This run uses the ASAP7 PDK with modified .lib files. The gates' delay, capacitance and power values were changed, so the results differ from those of the original ASAP7. The other PDK files (.lef, .gds, wire RC) are unchanged.

### config.mk
export PLATFORM = asap7
export DESIGN_NAME = pipe_stage_reg
export DESIGN_NICKNAME = d
export VERILOG_FILES = /design/src/rtl/pipe_stage_reg.sv
export SDC_FILE = /design/constraint.sdc
export NUM_CORES = 1
export LEC_CHECK = 0
export ABC_CLOCK_PERIOD_IN_PS = 1170
export BUFFER_PORTS_ARGS = -buffer_cell BUFx4_ASAP7_75t_R
export CAP_MARGIN = 20
export CORE_UTILIZATION = 55
export CORNER = TC
export DETAILED_ROUTE_END_ITERATION = 6
export MAX_ROUTING_LAYER = M5
export PLACE_DENSITY = 0.88
export SLEW_MARGIN = 40
export SYNTH_ARGS = -nofsm -noshare
export SYNTH_HDL_FRONTEND = slang
export SYNTH_SLANG_ARGS = --single-unit
export TC_NLDM_LIB_FILES = /design/modified/asap7sc7p5t_AO_RVT_TT_nldm_211120.lib /design/modified/asap7sc7p5t_INVBUF_RVT_TT_nldm_220122.lib /design/modified/asap7sc7p5t_OA_RVT_TT_nldm_211120.lib /design/modified/asap7sc7p5t_SIMPLE_RVT_TT_nldm_211120.lib /design/modified/asap7sc7p5t_SEQ_RVT_TT_nldm_220123.lib
### constraint.sdc
# times in ps, capacitances in fF
create_clock -name clk_i -period 1170 [get_ports clk_i]
set_clock_uncertainty 10 [all_clocks]
set_input_delay 58.5 -clock clk_i [delete_from_list [all_inputs] [get_ports clk_i]]
set_output_delay 58.5 -clock clk_i [all_outputs]
set_load 3 [all_outputs]
### src/rtl/pipe_stage_reg.sv
// Pipeline stage register with stall/flush control, sticky stall-timeout flag
// and optional statistics counters (enabled by defining PIPE_STAGE_STATS_EN).
module pipe_stage_reg #(
    parameter int DATA_W        = 32,
    parameter int NUM_DATA      = 2,
    parameter int CTRL_W        = 4,
    parameter int RD_W          = 5,
    parameter int STALL_TIMEOUT = 255
) (
    input  logic                       clk_i,
    input  logic                       rst_n_i,
    input  logic                       stall_i,
    input  logic                       flush_i,
    input  logic                       valid_i,
    input  logic [CTRL_W-1:0]          ctrl_i,
    input  logic [NUM_DATA*DATA_W-1:0] data_i,
    input  logic [RD_W-1:0]            rd_i,
    output logic                       valid_o,
    output logic [CTRL_W-1:0]          ctrl_o,
    output logic [NUM_DATA*DATA_W-1:0] data_o,
    output logic [RD_W-1:0]            rd_o,
    output logic                       stall_timeout_o,
    output logic [15:0]                stall_cnt_o,
    output logic [15:0]                bubble_cnt_o
);

    typedef enum logic [1:0] {
        ST_EMPTY,
        ST_LOADED,
        ST_HELD
    } state_t;

    localparam logic [15:0] TIMEOUT_LIMIT = 16'(STALL_TIMEOUT);

    state_t              state_reg, state_next;
    logic [CTRL_W-1:0]   ctrl_reg, ctrl_next;
    logic [RD_W-1:0]     rd_reg;
    logic [15:0]         run_reg, run_next;
    logic                timeout_reg, timeout_next;
    logic                load_en;

    assign load_en = !stall_i && !flush_i;

    always_comb begin
        state_next = state_reg;
        case (state_reg)
            ST_EMPTY: begin
                if (load_en && valid_i)
                    state_next = ST_LOADED;
            end
            ST_LOADED: begin
                if (flush_i || (!stall_i && !valid_i))
                    state_next = ST_EMPTY;
                else if (stall_i)
                    state_next = ST_HELD;
            end
            ST_HELD: begin
                if (flush_i || (!stall_i && !valid_i))
                    state_next = ST_EMPTY;
                else if (!stall_i)
                    state_next = ST_LOADED;
            end
            default: state_next = ST_EMPTY;
        endcase
    end

    // Control bits are masked by valid so an empty stage never carries live control.
    always_comb begin
        ctrl_next = ctrl_reg;
        if (flush_i)
            ctrl_next = '0;
        else if (!stall_i)
            ctrl_next = ctrl_i & {CTRL_W{valid_i}};
    end

    always_comb begin
        run_next = '0;
        if (stall_i)
            run_next = (run_reg == 16'hFFFF) ? run_reg : run_reg + 16'd1;
        timeout_next = timeout_reg || (run_next >= TIMEOUT_LIMIT);
    end

    always_ff @(posedge clk_i or negedge rst_n_i) begin
        if (!rst_n_i) begin
            state_reg   <= ST_EMPTY;
            ctrl_reg    <= '0;
            rd_reg      <= '0;
            run_reg     <= '0;
            timeout_reg <= 1'b0;
        end else begin
            state_reg   <= state_next;
            ctrl_reg    <= ctrl_next;
            run_reg     <= run_next;
            timeout_reg <= timeout_next;
            if (load_en)
                rd_reg <= rd_i;
        end
    end

    genvar gi;
    generate
        for (gi = 0; gi < NUM_DATA; gi++) begin : g_lane
            logic [DATA_W-1:0] lane_reg;

            always_ff @(posedge clk_i or negedge rst_n_i) begin
                if (!rst_n_i)
                    lane_reg <= '0;
                else if (load_en)
                    lane_reg <= data_i[gi*DATA_W +: DATA_W];
            end

            assign data_o[gi*DATA_W +: DATA_W] = lane_reg;
        end
    endgenerate

`ifdef PIPE_STAGE_STATS_EN
    logic [15:0] stall_cnt_reg;
    logic [15:0] bubble_cnt_reg;

    // Stall cycles overridden by a flush count as bubbles only.
    always_ff @(posedge clk_i or negedge rst_n_i) begin
        if (!rst_n_i) begin
            stall_cnt_reg  <= '0;
            bubble_cnt_reg <= '0;
        end else begin
            if (stall_i && !flush_i && stall_cnt_reg != 16'hFFFF)
                stall_cnt_reg <= stall_cnt_reg + 16'd1;
            if (flush_i && bubble_cnt_reg != 16'hFFFF)
                bubble_cnt_reg <= bubble_cnt_reg + 16'd1;
        end
    end

    assign stall_cnt_o  = stall_cnt_reg;
    assign bubble_cnt_o = bubble_cnt_reg;
`else
    assign stall_cnt_o  = '0;
    assign bubble_cnt_o = '0;
`endif

    assign valid_o         = (state_reg != ST_EMPTY);
    assign ctrl_o          = ctrl_reg;
    assign rd_o            = rd_reg;
    assign stall_timeout_o = timeout_reg;

endmodule

### asap7_excerpts/config.mk
# Some lines of asap7/config.mk
# The design's config.mk overrides what is set with ?=.
export DONT_USE_CELLS          = *x1p*_ASAP7* *xp*_ASAP7*
export DONT_USE_CELLS          += SDF* ICG*
export IO_PLACER_H             ?= M4
export IO_PLACER_V             ?= M5
export PLACE_DENSITY ?= 0.60
export MIN_ROUTING_LAYER       ?= M2
export MIN_CLK_ROUTING_LAYER   ?= M4
export MAX_ROUTING_LAYER       ?= M7
### asap7_excerpts/tech.lef
# Some lines of asap7/lef/asap7_tech_1x_201209.lef
LAYER M2
  TYPE ROUTING ;
  DIRECTION HORIZONTAL ;
  WIDTH 0.018 ;
  PITCH 0.045 0.036 ;
END M2
LAYER M3
  TYPE ROUTING ;
  DIRECTION VERTICAL ;
  PITCH 0.036 ;
  WIDTH 0.018 ;
END M3
LAYER M4
  TYPE ROUTING ;
  DIRECTION HORIZONTAL ;
  PITCH 0.048 ;
  WIDTH 0.024 ;
END M4
LAYER M5
  TYPE ROUTING ;
  DIRECTION VERTICAL ;
  PITCH 0.048 ;
  WIDTH 0.024 ;
END M5
LAYER M6
  TYPE ROUTING ;
  DIRECTION HORIZONTAL ;
  PITCH 0.064 ;
  WIDTH 0.032 ;
END M6
LAYER M7
  TYPE ROUTING ;
  DIRECTION VERTICAL ;
  PITCH 0.064 ;
  WIDTH 0.032 ;
  TYPE ROUTING ;
  DIRECTION VERTICAL ;
END M7
# Some lines of asap7/lef/asap7sc7p5t_28_R_1x_220121a.lef
SITE asap7sc7p5t
  CLASS CORE ;
  SIZE 0.054 BY 0.270 ;
END asap7sc7p5t
### asap7_excerpts/setRC.tcl
# Some lines of asap7/setRC.tcl
# Resistance in kohm and capacitance in fF, per um of wire. Final timing uses extracted values instead.
set_layer_rc -layer M2 -resistance 4.62311E-02 -capacitance 1.84542E-01
set_layer_rc -layer M3 -resistance 3.63251E-02 -capacitance 1.53955E-01
set_layer_rc -layer M4 -resistance 2.03083E-02 -capacitance 1.89434E-01
set_layer_rc -layer M5 -resistance 1.93005E-02 -capacitance 1.71593E-01
set_layer_rc -layer M6 -resistance 1.18619E-02 -capacitance 1.76146E-01
set_layer_rc -layer M7 -resistance 1.25311E-02 -capacitance 1.47030E-01
set_wire_rc -signal -resistance 3.23151E-02 -capacitance 1.73323E-01
set_wire_rc -clock -resistance 5.13971E-02 -capacitance 1.44549E-01
### asap7_excerpts/modified/cells.lib
/* modified .lib: these are not the original PDK's values */
/* Excerpt of the modified library that the flow read. Cells: for some kinds of gate, the type with
   the most instances after synthesis. It also covers part of the worst setup path after synthesis.
   Some of that path's arcs have their delay table, with only the index points near the path's slews
   and loads. Where several tables fit an arc's edges, the slowest sets its delay; tables that set
   no delay on this path are left out. The other tables are samples, cut to their first index
   points. Units and nominal conditions, the same in each file, are given once. Everything else is
   left out. */
/* /design/modified/asap7sc7p5t_AO_RVT_TT_nldm_211120.lib (modified) */
library (asap7sc7p5t_AO_RVT_TT_nldm_211120) {
  delay_model : table_lookup;
  capacitive_load_unit (1,ff);
  leakage_power_unit : "1pW";
  time_unit : "1ps";
  voltage_unit : "1V";
  nom_voltage : 0.7;
  lu_table_template (delay_template_7x7_x1) {
    variable_1 : input_net_transition;
    variable_2 : total_output_net_capacitance;
  }
  power_lut_template (power_template_7x7_x1) {
    variable_1 : input_transition_time;
    variable_2 : total_output_net_capacitance;
  }
  cell (AO21x1_ASAP7_75t_R) {
    area : 0.08748;
    leakage_power () {
      value : 277.853;
    }
    pin (Y) {
      direction : output;
      function : "(A1 * A2) + (B)";
      max_capacitance : 46.08;
      timing () {
        related_pin : "B";
        timing_sense : positive_unate;
        timing_type : combinational;
        when : "(!A1 * A2)";
        cell_fall (delay_template_7x7_x1) {
          index_1 ("5, 10");
          index_2 ("0.72, 1.44");
          values ( \
            "30.7988, 35.3146", \
            "32.6464, 37.1627" \
          );
        }
      }
      internal_power () {
        related_pin : "B";
        when : "(!A1 * !A2)";
        rise_power (power_template_7x7_x1) {
          index_1 ("5, 10, 20");
          index_2 ("0.72, 1.44, 2.88");
          values ( \
            "0.105115, 0.109331, 0.112783", \
            "0.100788, 0.104766, 0.108345", \
            "0.0965494, 0.0999021, 0.104418" \
          );
        }
      }
    }
    pin (A1) {
      direction : input;
      capacitance : 0.578266;
    }
    pin (A2) {
      direction : input;
      capacitance : 0.592821;
    }
    pin (B) {
      direction : input;
      capacitance : 0.593566;
    }
  }
}
/* /design/modified/asap7sc7p5t_INVBUF_RVT_TT_nldm_220122.lib (modified) */
library (asap7sc7p5t_INVBUF_RVT_TT_nldm_211120) {
  lu_table_template (delay_template_7x7_x1) {
    variable_1 : input_net_transition;
    variable_2 : total_output_net_capacitance;
  }
  cell (BUFx2_ASAP7_75t_R) {
    area : 0.0729;
    leakage_power () {
      value : 196.453;
    }
    pin (Y) {
      direction : output;
      function : "A";
      max_capacitance : 92.16;
    }
    pin (A) {
      direction : input;
      capacitance : 0.486194;
    }
  }
  cell (BUFx6f_ASAP7_75t_R) {
    area : 0.1458;
    pin (Y) {
      direction : output;
      function : "A";
      max_capacitance : 184.32;
      timing () {
        related_pin : "A";
        timing_sense : positive_unate;
        timing_type : combinational;
        cell_fall (delay_template_7x7_x1) {
          index_1 ("5, 10, 20, 40");
          index_2 ("2.88, 5.76, 11.52");
          values ( \
            "25.5278, 29.1479, 35.2012", \
            "28.4741, 32.0973, 38.1628", \
            "34.2292, 37.801, 43.8672", \
            "43.9107, 47.6597, 53.9366" \
          );
        }
      }
    }
    pin (A) {
      direction : input;
      capacitance : 1.09461;
    }
  }
  cell (INVx1_ASAP7_75t_R) {
    area : 0.04374;
    leakage_power () {
      value : 105.387;
    }
    pin (Y) {
      direction : output;
      function : "!A";
      max_capacitance : 46.08;
      timing () {
        related_pin : "A";
        timing_sense : negative_unate;
        timing_type : combinational;
        cell_rise (delay_template_7x7_x1) {
          index_1 ("5, 10, 20");
          index_2 ("0.72, 1.44, 2.88");
          values ( \
            "8.01229, 11.4158, 18.0676", \
            "10.0913, 13.4744, 20.083", \
            "13.4481, 17.7116, 24.5509" \
          );
        }
      }
    }
    pin (A) {
      direction : input;
      capacitance : 0.52074;
    }
  }
}
/* /design/modified/asap7sc7p5t_OA_RVT_TT_nldm_211120.lib (modified) */
library (asap7sc7p5t_OA_RVT_TT_nldm_211120) {
  lu_table_template (delay_template_7x7_x1) {
    variable_1 : input_net_transition;
    variable_2 : total_output_net_capacitance;
  }
  cell (OA21x2_ASAP7_75t_R) {
    area : 0.10206;
    leakage_power () {
      value : 293.406;
    }
    pin (Y) {
      direction : output;
      function : "(A1 * B) + (A2 * B)";
      max_capacitance : 92.16;
      timing () {
        related_pin : "A2";
        timing_sense : positive_unate;
        timing_type : combinational;
        cell_fall (delay_template_7x7_x1) {
          index_1 ("10, 20");
          index_2 ("1.44, 2.88");
          values ( \
            "41.9384, 47.7241", \
            "47.1999, 52.9834" \
          );
        }
      }
    }
    pin (A1) {
      direction : input;
      capacitance : 0.482575;
    }
    pin (A2) {
      direction : input;
      capacitance : 0.508855;
    }
    pin (B) {
      direction : input;
      capacitance : 0.498209;
    }
  }
}
/* /design/modified/asap7sc7p5t_SIMPLE_RVT_TT_nldm_211120.lib (modified) */
library (asap7sc7p5t_SIMPLE_RVT_TT_nldm_211120) {
  lu_table_template (delay_template_7x7_x1) {
    variable_1 : input_net_transition;
    variable_2 : total_output_net_capacitance;
  }
  power_lut_template (power_template_7x7_x1) {
    variable_1 : input_transition_time;
    variable_2 : total_output_net_capacitance;
  }
  cell (AND2x2_ASAP7_75t_R) {
    area : 0.08748;
    leakage_power () {
      value : 353.495;
    }
    pin (Y) {
      direction : output;
      function : "(A * B)";
      max_capacitance : 92.16;
      timing () {
        related_pin : "A";
        timing_sense : positive_unate;
        timing_type : combinational;
        cell_rise (delay_template_7x7_x1) {
          index_1 ("5, 10, 20");
          index_2 ("1.44, 2.88");
          values ( \
            "24.9194, 29.5145", \
            "26.4728, 31.054", \
            "29.4333, 34.0067" \
          );
        }
      }
      internal_power () {
        related_pin : "B";
        rise_power (power_template_7x7_x1) {
          index_1 ("5, 10, 20");
          index_2 ("1.44, 2.88");
          values ( \
            "0.25214, 0.263555", \
            "0.24727, 0.258559", \
            "0.238497, 0.245049" \
          );
        }
      }
    }
    pin (A) {
      direction : input;
      capacitance : 0.492993;
    }
    pin (B) {
      direction : input;
      capacitance : 0.536848;
    }
  }
  cell (NAND3x1_ASAP7_75t_R) {
    area : 0.16038;
    leakage_power () {
      value : 188.347;
    }
    pin (Y) {
      direction : output;
      function : "(!A) + (!B) + (!C)";
      max_capacitance : 46.08;
      timing () {
        related_pin : "A";
        timing_sense : negative_unate;
        timing_type : combinational;
        cell_rise (delay_template_7x7_x1) {
          index_1 ("5, 10, 20");
          index_2 ("0.72, 1.44, 2.88");
          values ( \
            "14.9683, 19.8845, 29.0524", \
            "17.4918, 22.4361, 31.629", \
            "22.6585, 27.7842, 36.8425" \
          );
        }
      }
    }
    pin (A) {
      direction : input;
      capacitance : 1.41;
    }
    pin (B) {
      direction : input;
      capacitance : 1.37376;
    }
    pin (C) {
      direction : input;
      capacitance : 1.31672;
    }
  }
  cell (NOR2x1_ASAP7_75t_R) {
    area : 0.08748;
    leakage_power () {
      value : 131.3;
    }
    pin (Y) {
      direction : output;
      function : "(!A * !B)";
      max_capacitance : 46.08;
      timing () {
        related_pin : "A";
        timing_sense : negative_unate;
        timing_type : combinational;
        cell_rise (delay_template_7x7_x1) {
          index_1 ("5, 10");
          index_2 ("0.72, 1.44, 2.88");
          values ( \
            "9.78094, 12.7377, 18.5626", \
            "11.3655, 14.3456, 20.2008" \
          );
        }
      }
    }
    pin (A) {
      direction : input;
      capacitance : 0.851156;
    }
    pin (B) {
      direction : input;
      capacitance : 0.864603;
    }
  }
  cell (OR3x1_ASAP7_75t_R) {
    area : 0.08748;
    leakage_power () {
      value : 226.221;
    }
    pin (Y) {
      direction : output;
      function : "(A) + (B) + (C)";
      max_capacitance : 46.08;
    }
    pin (A) {
      direction : input;
      capacitance : 0.556018;
    }
    pin (B) {
      direction : input;
      capacitance : 0.519878;
    }
    pin (C) {
      direction : input;
      capacitance : 0.520147;
    }
  }
  cell (OR4x1_ASAP7_75t_R) {
    area : 0.10206;
    pin (Y) {
      direction : output;
      function : "(A) + (B) + (C) + (D)";
      max_capacitance : 46.08;
      timing () {
        related_pin : "D";
        timing_sense : positive_unate;
        timing_type : combinational;
        cell_fall (delay_template_7x7_x1) {
          index_1 ("5, 10, 20");
          index_2 ("0.72, 1.44");
          values ( \
            "45.109, 50.1161", \
            "46.3521, 51.3436", \
            "48.6453, 53.6626" \
          );
        }
      }
    }
    pin (A) {
      direction : input;
      capacitance : 0.560404;
    }
    pin (B) {
      direction : input;
      capacitance : 0.518744;
    }
    pin (C) {
      direction : input;
      capacitance : 0.51491;
    }
    pin (D) {
      direction : input;
      capacitance : 0.533198;
    }
  }
  cell (TIEHIx1_ASAP7_75t_R) {
    area : 0.04374;
    leakage_power () {
      value : 1.36786;
    }
    pin (H) {
      direction : output;
      function : "1";
    }
  }
  cell (XOR2x2_ASAP7_75t_R) {
    area : 0.16038;
    leakage_power () {
      value : 595.845;
    }
    pin (Y) {
      direction : output;
      function : "(A * !B) + (!A * B)";
      max_capacitance : 92.16;
      timing () {
        related_pin : "B";
        timing_sense : positive_unate;
        timing_type : combinational;
        when : "!A";
        cell_fall (delay_template_7x7_x1) {
          index_1 ("20, 40");
          index_2 ("1.44, 2.88, 5.76");
          values ( \
            "55.7535, 62.4134, 73.2822", \
            "64.7687, 71.4503, 82.3411" \
          );
        }
      }
    }
    pin (A) {
      direction : input;
      capacitance : 0.865587;
    }
    pin (B) {
      direction : input;
      capacitance : 0.913709;
    }
  }
}
/* /design/modified/asap7sc7p5t_SEQ_RVT_TT_nldm_220123.lib (modified) */
library (asap7sc7p5t_SEQ_RVT_TT_nldm_220123) {
  lu_table_template (delay_template_7x7) {
    variable_1 : input_net_transition;
    variable_2 : total_output_net_capacitance;
  }
  power_lut_template (passive_power_template_7x1) {
    variable_1 : input_transition_time;
  }
  cell (DFFASRHQNx1_ASAP7_75t_R) {
    area : 0.37908;
    leakage_power () {
      value : 458.802;
    }
    pin (QN) {
      direction : output;
      function : "IQN";
      max_capacitance : 46.08;
      timing () {
        related_pin : "CLK";
        timing_sense : non_unate;
        timing_type : rising_edge;
        cell_fall (delay_template_7x7) {
          index_1 ("5, 10");
          index_2 ("2.88, 5.76");
          values ( \
            "92.7582, 111.291", \
            "95.1447, 113.677" \
          );
        }
      }
    }
    pin (CLK) {
      direction : input;
      capacitance : 0.384206;
      internal_power () {
        when : "(!D * !RESETN * !SETN * !QN)";
        rise_power (passive_power_template_7x1) {
          index_1 ("5, 10");
          values ( \
            "0.291045, 0.287878" \
          );
        }
      }
    }
    pin (D) {
      direction : input;
      capacitance : 0.466194;
    }
    pin (RESETN) {
      direction : input;
      capacitance : 0.614026;
    }
    pin (SETN) {
      direction : input;
      capacitance : 0.895944;
    }
    ff (IQN,IQNN) {
      clear : "!SETN";
      clocked_on : "CLK";
      next_state : "!D";
      preset : "!RESETN";
    }
  }
}
Results with the modified .lib:
# Word-level counts from Yosys, hierarchy flattened
# Cells that the tools add are included.
dict set report totals {
  word_cells 38
  ff_bits 92
  input_bits 78
}
dict set report op_classes {
  bitwise_logic 1
  n_eq_ne 7
  reduce_logical 11
  order_cmp 1
  n_addsub 1
  muxes 10
}
# op count
set op_table {}
lappend op_table {{2-to-1 mux 16 bit} 2}
lappend op_table {{adder 16 x 1 -> 16 bit (second input constant)} 1}
lappend op_table {{== test 16 bit (second input constant)} 1}
lappend op_table {{>= comparator 16 x 8 -> 1 bit (second input constant)} 1}
lappend op_table {{2-to-1 mux 2 bit} 5}
lappend op_table {{2-to-1 mux 4 bit} 2}
lappend op_table {{inequality test 3 bit (second input constant)} 2}
lappend op_table {{case mux 2 bit (3 select lines)} 1}
lappend op_table {{AND 4 bit} 1}
lappend op_table {{logical AND 1 bit} 3}
lappend op_table {{logical NOT 1 bit} 3}
lappend op_table {{AND reduction 3 bit} 1}
lappend op_table {{== test 2 x 1 -> 1 bit (second input constant)} 1}
lappend op_table {{== test 2 bit (second input constant)} 1}
lappend op_table {{logical NOT 2 bit} 1}
lappend op_table {{logical OR 1 bit} 2}
lappend op_table {{inequality test 2 x 1 -> 1 bit (second input constant)} 1}
lappend op_table {{inequality test 2 bit (second input constant)} 1}
lappend op_table {{nonzero test 2 bit} 1}

# Depth between registers and ports, before layout
dict set report depth {
  word_depth 5
  depth_mapped 8
}

# Least setup slack after synthesis
# OpenSTA, ideal clock, no wires.
dict set report synth_path {
  kind {register to register}
  start {register run_reg[0]}
  end {register timeout_reg, in the netlist stall_timeout_o}
  n_path_buf 2
  path_stages_with_launch 9
  slack_ps 691.8
  arrival_ps 456.8
  setup_ps 11.4
  required_time_ps 1148.6
  path_cell_list {DFFASRHQNx1 > OR5x1 > BUFx6f > OR3x1 > XOR2x2 > OA21x2 > BUFx6f > AO21x1 > OR4x1}
}
dict set report synth_between {
  elab_chain_cells 5
  word_cells_on_any_way 6
  cone_classes {add/sub: 1; order compare: 1; eq/ne: 1; mux: 2; reduce/logical: 1}
}
# element line_no
set synth_lines {}
lappend synth_lines {{start: declaration} 38} ;# logic [15:0] run_reg, run_next;
lappend synth_lines {{start signal: assignment} 93} ;# run_reg <= run_next;
lappend synth_lines {{adder 16 x 1 -> 16 bit or == test 16 bit (tied branches)} 79} ;# run_next = (run_reg == 16'hFFFF) ? run_reg : run_reg + 16'd1;
lappend synth_lines {{2-to-1 mux 16 bit (*)} 79}
lappend synth_lines {{2-to-1 mux 16 bit (*)} 78} ;# if (stall_i)
lappend synth_lines {{via run_next[9]} 38}
lappend synth_lines {{>= comparator 16 x 8 -> 1 bit (*)} 80} ;# timeout_next = timeout_reg || (run_next >= TIMEOUT_LIMIT);
lappend synth_lines {{logical OR 1 bit (*)} 80}
lappend synth_lines {{via timeout_next} 39} ;# logic timeout_reg, timeout_next;
lappend synth_lines {{end signal: assignment} 94} ;# timeout_reg <= timeout_next;
lappend synth_lines {{end: declaration} 39}
# The timed path passes the listed nets; every way through them passes the cells marked *.
# A chain may end at the register's enable or synchronous reset.

# Worst setup path in the final report
dict set report layout_path {
  start {register run_reg[0]}
  end {register timeout_reg, in the netlist stall_timeout_o}
}
dict set report layout_between {
  elab_chain_cells 5
  word_cells_on_any_way 6
  cone_classes {add/sub: 1; order compare: 1; eq/ne: 1; mux: 2; reduce/logical: 1}
}
# element line_no
set layout_lines {}
lappend layout_lines {{adder 16 x 1 -> 16 bit or == test 16 bit (tied branches)} 79}
lappend layout_lines {{2-to-1 mux 16 bit (*)} 79}
lappend layout_lines {{2-to-1 mux 16 bit (*)} 78}
lappend layout_lines {{>= comparator 16 x 8 -> 1 bit (*)} 80}
lappend layout_lines {{logical OR 1 bit (*)} 80}
lappend layout_lines {{via timeout_next} 39}
# Marks and branches as above.

# The excerpt's cells in the synthesized netlist
# lib_cell count total_area_um2
set synth_cell_usage {}
lappend synth_cell_usage {DFFASRHQNx1 92 34.875}
lappend synth_cell_usage {INVx1 79 3.455}
lappend synth_cell_usage {AND2x2 75 6.561}
lappend synth_cell_usage {AO21x1 69 6.036}
lappend synth_cell_usage {BUFx2 51 3.718}
lappend synth_cell_usage {OA21x2 16 1.633}
lappend synth_cell_usage {OR3x1 12 1.050}
lappend synth_cell_usage {XOR2x2 10 1.604}
lappend synth_cell_usage {OR4x1 4 0.408}
lappend synth_cell_usage {NOR2x1 3 0.262}
lappend synth_cell_usage {BUFx6f 2 0.292}
lappend synth_cell_usage {NAND3x1 1 0.160}
lappend synth_cell_usage {TIEHIx1 1 0.044}
lappend synth_cell_usage {{other types (12)} 23 2.581}
lappend synth_cell_usage {total 438 62.679}

# Slew, load and delay along the worst setup path after synthesis
# OpenSTA, ideal clock, no wires.
dict set report synth_launch {
  kind {register to register}
  launch_clk_at_ps 0.0
}
# lib_cell arc edge_in_out in_slew_ps output_load_fF arc_delay_ps
set synth_path_arcs {}
lappend synth_path_arcs {DFFASRHQNx1 {CLK -> QN} {rise -> fall} 0.0 4.21 98.9}
lappend synth_path_arcs {OR5x1 {E -> Y} {fall -> fall} 64.3 1.09 70.1}
lappend synth_path_arcs {BUFx6f {A -> Y} {fall -> fall} 23.9 4.84 38.6}
lappend synth_path_arcs {OR3x1 {B -> Y} {fall -> fall} 17.0 1.87 43.8}
lappend synth_path_arcs {XOR2x2 {B -> Y} {fall -> fall} 25.0 0.51 53.7}
lappend synth_path_arcs {OA21x2 {A2 -> Y} {fall -> fall} 17.2 1.09 44.4}
lappend synth_path_arcs {BUFx6f {A -> Y} {fall -> fall} 17.6 1.06 30.6}
lappend synth_path_arcs {AO21x1 {B -> Y} {fall -> fall} 9.7 0.53 31.4}
lappend synth_path_arcs {OR4x1 {D -> Y} {fall -> fall} 13.8 0.46 45.4}
dict set report synth_path_end {
  arrival_ps 456.8
  required_time_ps 1148.6
  slack_ps 691.8
}

Results with the modified .lib:
==> impl_metrics.csv <==
group,metric,value,unit
synthesis,yosysMostFrequentCell,"DFFASRHQNx1",
route,routed_wirelength,1550,µm
global_routing,grt_max_degree,64,
setup_path,cp-end-kind,"flop",
route,drt_iter0_drc,119,
floorplanning,coreArea,112,µm²
setup_path,crit_slowest_cell,"DFFASRHQNx1",
power,comb_power_share,31.8,%
run,cap_violations,0,
layout,n_fill_cell,436,
clocking,cts_setup_buffers,0,
clocking,cts.sinks,92,
timing,final_hold_viol_count,0,
power,peakVddDrop,1340,µV
min_path,min_path_type,"in2reg",
timing,layout_min_cycle_time,502,ps
power,seqPwrFrac,43.2,%
synthesis,synth_comb_area_leader,"simple AND/OR/NAND/NOR gates",
floorplanning,die-area,161,µm²
synthesis,synth-seq-cells,92,
setup_path,crit_top_cell,"OR4x1",
synthesis,synthAdderAreaFrac,0,%
placement,io_buffer_count,152,
layout,layout-drive-gt1-share,47.6,%
floorplanning,io_pins,185,
synthesis,synthSimpleGateAreaFrac,15.0,%
placement,dpl.hpwl,1050,µm
route,firstDrtPassIters,3,
setup_path,cp_slowest_stage_delay,120,ps
floorplanning,chipWidth,12.7,µm
route,drc,0,
synthesis,async_flop_share,100,%
timing,clock.fmax,1990,MHz
timing,grt_setup_unrepaired,"false",
floorplanning,fp-row-count,39,
layout,antenna_cells,0,
setup_path,path_max_fanout,15,
power,power.share.switching,29.8,%
synthesis,synthXorXnorAreaFrac,2.81,%
synthesis,syn-mean-instance-area,0.143,µm²
setup_path,r2r_setup_slack,668,ps
clocking,h-tree-depth,3,
synthesis,yosysUniqueCellTypes,25,
clocking,cts_buffers,9,
timing,fin_crit_sh,42.9,%
timing,tightest_slew,146,ps
timing,slew_headroom,54.3,%
global_routing,grt_pass1_vias,4306,
placement,gp_congestion,0.588,
floorplanning,initial_core_util,56.0,%
synthesis,synth_common_cells,"DFFASRHQNx1, INVx1, AND2x2, AO21x1, BUFx2",
global_routing,grt_pass1_wl,2130,µm
placement,dpl_cell_area,82.9,µm²
timing,fin_hold_ws,6.93,ps
global_routing,grtUsageTotal,13.3,%
layout,syn_to_final_growth,45.4,%
synthesis,yosysSeqAreaShare,55.6,%
route,drtAntennaViolNets,0,
global_routing,overflow,0,
power,p_leak,122,nW
layout,stdcell_area,91.1,µm²
clocking,clk_latency,105,ps
synthesis,yosys_warnings,1,
floorplanning,die_h,12.7,µm
layout,largest_register_ffs,64,
synthesis,syn_area,62.7,µm²
route,wl_per_cell,1.85,µm
synthesis,yosys.area.top_type,"DFFASRHQNx1",
run_status,status,"finished, final reports clean",
synthesis,synthTopCellsByArea,"DFFASRHQNx1, AND2x2, AO21x1",
clocking,clk_pin_slew,38,ps
route,via_count,5032,
synthesis,synth_compound_area_share,14.5,%
synthesis,synth-main-ff-cell,"DFFASRHQNx1",
clocking,ctsResizeCount,0,
setup_path,crit_path_start_kind,"flop",
timing,setup_viol,0,
setup_path,path_cells,"OR5x1 -> OR4x1 -> NOR2x1 -> OA21x2 -> AO21x1 -> OR4x1",
layout,fin_nets,833,
timing,tns,0,ps
route,avgViaCountPerCell,6.00,
clocking,clockBufferDepth,2,
power,powerDensity,2280,nW/µm²
synthesis,syn_inst,438,
synthesis,synth_top_area_share,55.6,%
power,power_switching,0.0619,mW
setup_path,arrival,575,ps
power,p_clk_share,25.0,%
power,p_int,0.146,mW
timing,slew_viol_final,0,
setup_path,critical_path_class,"reg2reg",
clocking,tritoncts,"built",
clocking,root_buffer,"BUFx4",
setup_path,cp.required,1244,ps
-- placed cells by master (no fill, tap or decap) --
cell	n
BUFx4	162
OA211x2	1
BUFx8	3
NAND2x1	1
OAI21x1	4
AOI21x1	1
AND2x2	75
AND3x1	2
XOR2x2	10
AO21x1	69
INVx1	79
BUFx10	1
BUFx6f	2
TIELOx1	32
AO22x1	4
OA31x2	1
OR4x1	4
TIEHIx1	92
INVx3	1
OR5x1	1
BUFx3	3
BUFx12f	4
OA21x2	16
BUFx2	73
NOR2x1	3
INVx5	1
NAND3x1	1
BUFx4f	2
OR2x2	5
OR3x1	12
BUFx12	1
XNOR2x2	1
AND5x1	1
DFFASRHQNx1	92
-- metal layers --
layer,wire (µm),share of wire (%),global-route usage [%]
M5,83,5.4,3.98
M2,497,32,23.7
M3,787,51,19.3
M7,0,0,-
M6,0,0,-
M4,180,12,3.68
-- critical path, delay by kind of cell, from the launching register on --
family	cells	cell delay, ps
and+or+nand+nor	4	253
AOI/OAI and AO/OA	2	96
DFF	1	120
-- final cells by class --
class                           instances  area, µm²  area share [%]
Tap cell                               78       2.27            2.50
Multi-Input combinational cell        212       20.3            22.2
Timing Repair Buffer                  237       22.9            25.2
Clock inverter                          2      0.175           0.192
Clock buffer                           14       1.72            1.89
Tie cell                              124       5.42            5.95
Sequential cell                        92       34.9            38.3
Inverter                               79       3.46            3.79
-- path summary, 6_finish.rpt --
| check | startpoint | end | cells after the start |
|---|---|---|---|
| worst max-delay path | run_reg[0]$_DFF_PN0_ | stall_timeout_o$_DFF_PN0_ | 6 |
| worst min-delay path | data_i[36] | g_lane[1].lane_reg[4]$_DFFE_PN0P_ | 3 |
| worst max register to register | run_reg[0]$_DFF_PN0_ | stall_timeout_o$_DFF_PN0_ | 6 |
| worst min register to register | run_reg[15]$_DFF_PN0_ | run_reg[15]$_DFF_PN0_ | 1 |
| max in group asynchronous | rst_n_i | g_lane[0].lane_reg[0]$_DFFE_PN0P_ | 6 |
| min in group asynchronous | rst_n_i | g_lane[1].lane_reg[17]$_DFFE_PN0P_ | 4 |
-- cells by family (layout without fill, tap and decap cells) --
group | after synthesis | count (layout)
compound gates | 96 | 96
xor+xnor | 11 | 11
buf+inv | 132 | 332
flops | 92 | 92
other cells | 2 | 124
simple gates | 105 | 105
-- power by group through the flow --
| stage | combinational (mW) | clock (mW) | sequential, mW |
|---|---|---|---|
| after global routing | 0.0687 | 0.0551 | 0.0901 |
| final | 0.0660 | 0.0520 | 0.0896 |
| after floorplan | 0.0360 | 0 | 0.0917 |
| after detailed placement | 0.0600 | 0 | 0.0922 |
| after global placement | 0.0589 | 0 | 0.0920 |
| after CTS | 0.0606 | 0.0519 | 0.0895 |
-- per-stage QoR --
step | total power, mW | utilization, % | worst slack (ps) | cells
after global routing | 0.214 | 81.3 | 654 | 838
after floorplan | 0.128 | - | 692 | 560
after global placement | 0.151 | 73.3 | 686 | 740
after detailed placement | 0.152 | 74.0 | 679 | 745
final | 0.208 | 81.3 | 668 | 838
after CTS | 0.202 | 75.9 | 670 | 765
-- timing repair --
action | 4_1_cts | 5_1_grt
hold endpoints to repair | 48 | 71
setup endpoints to repair | 0 | 0
hold buffers | 4 | 69
Power figures use the tool's default switching activity.
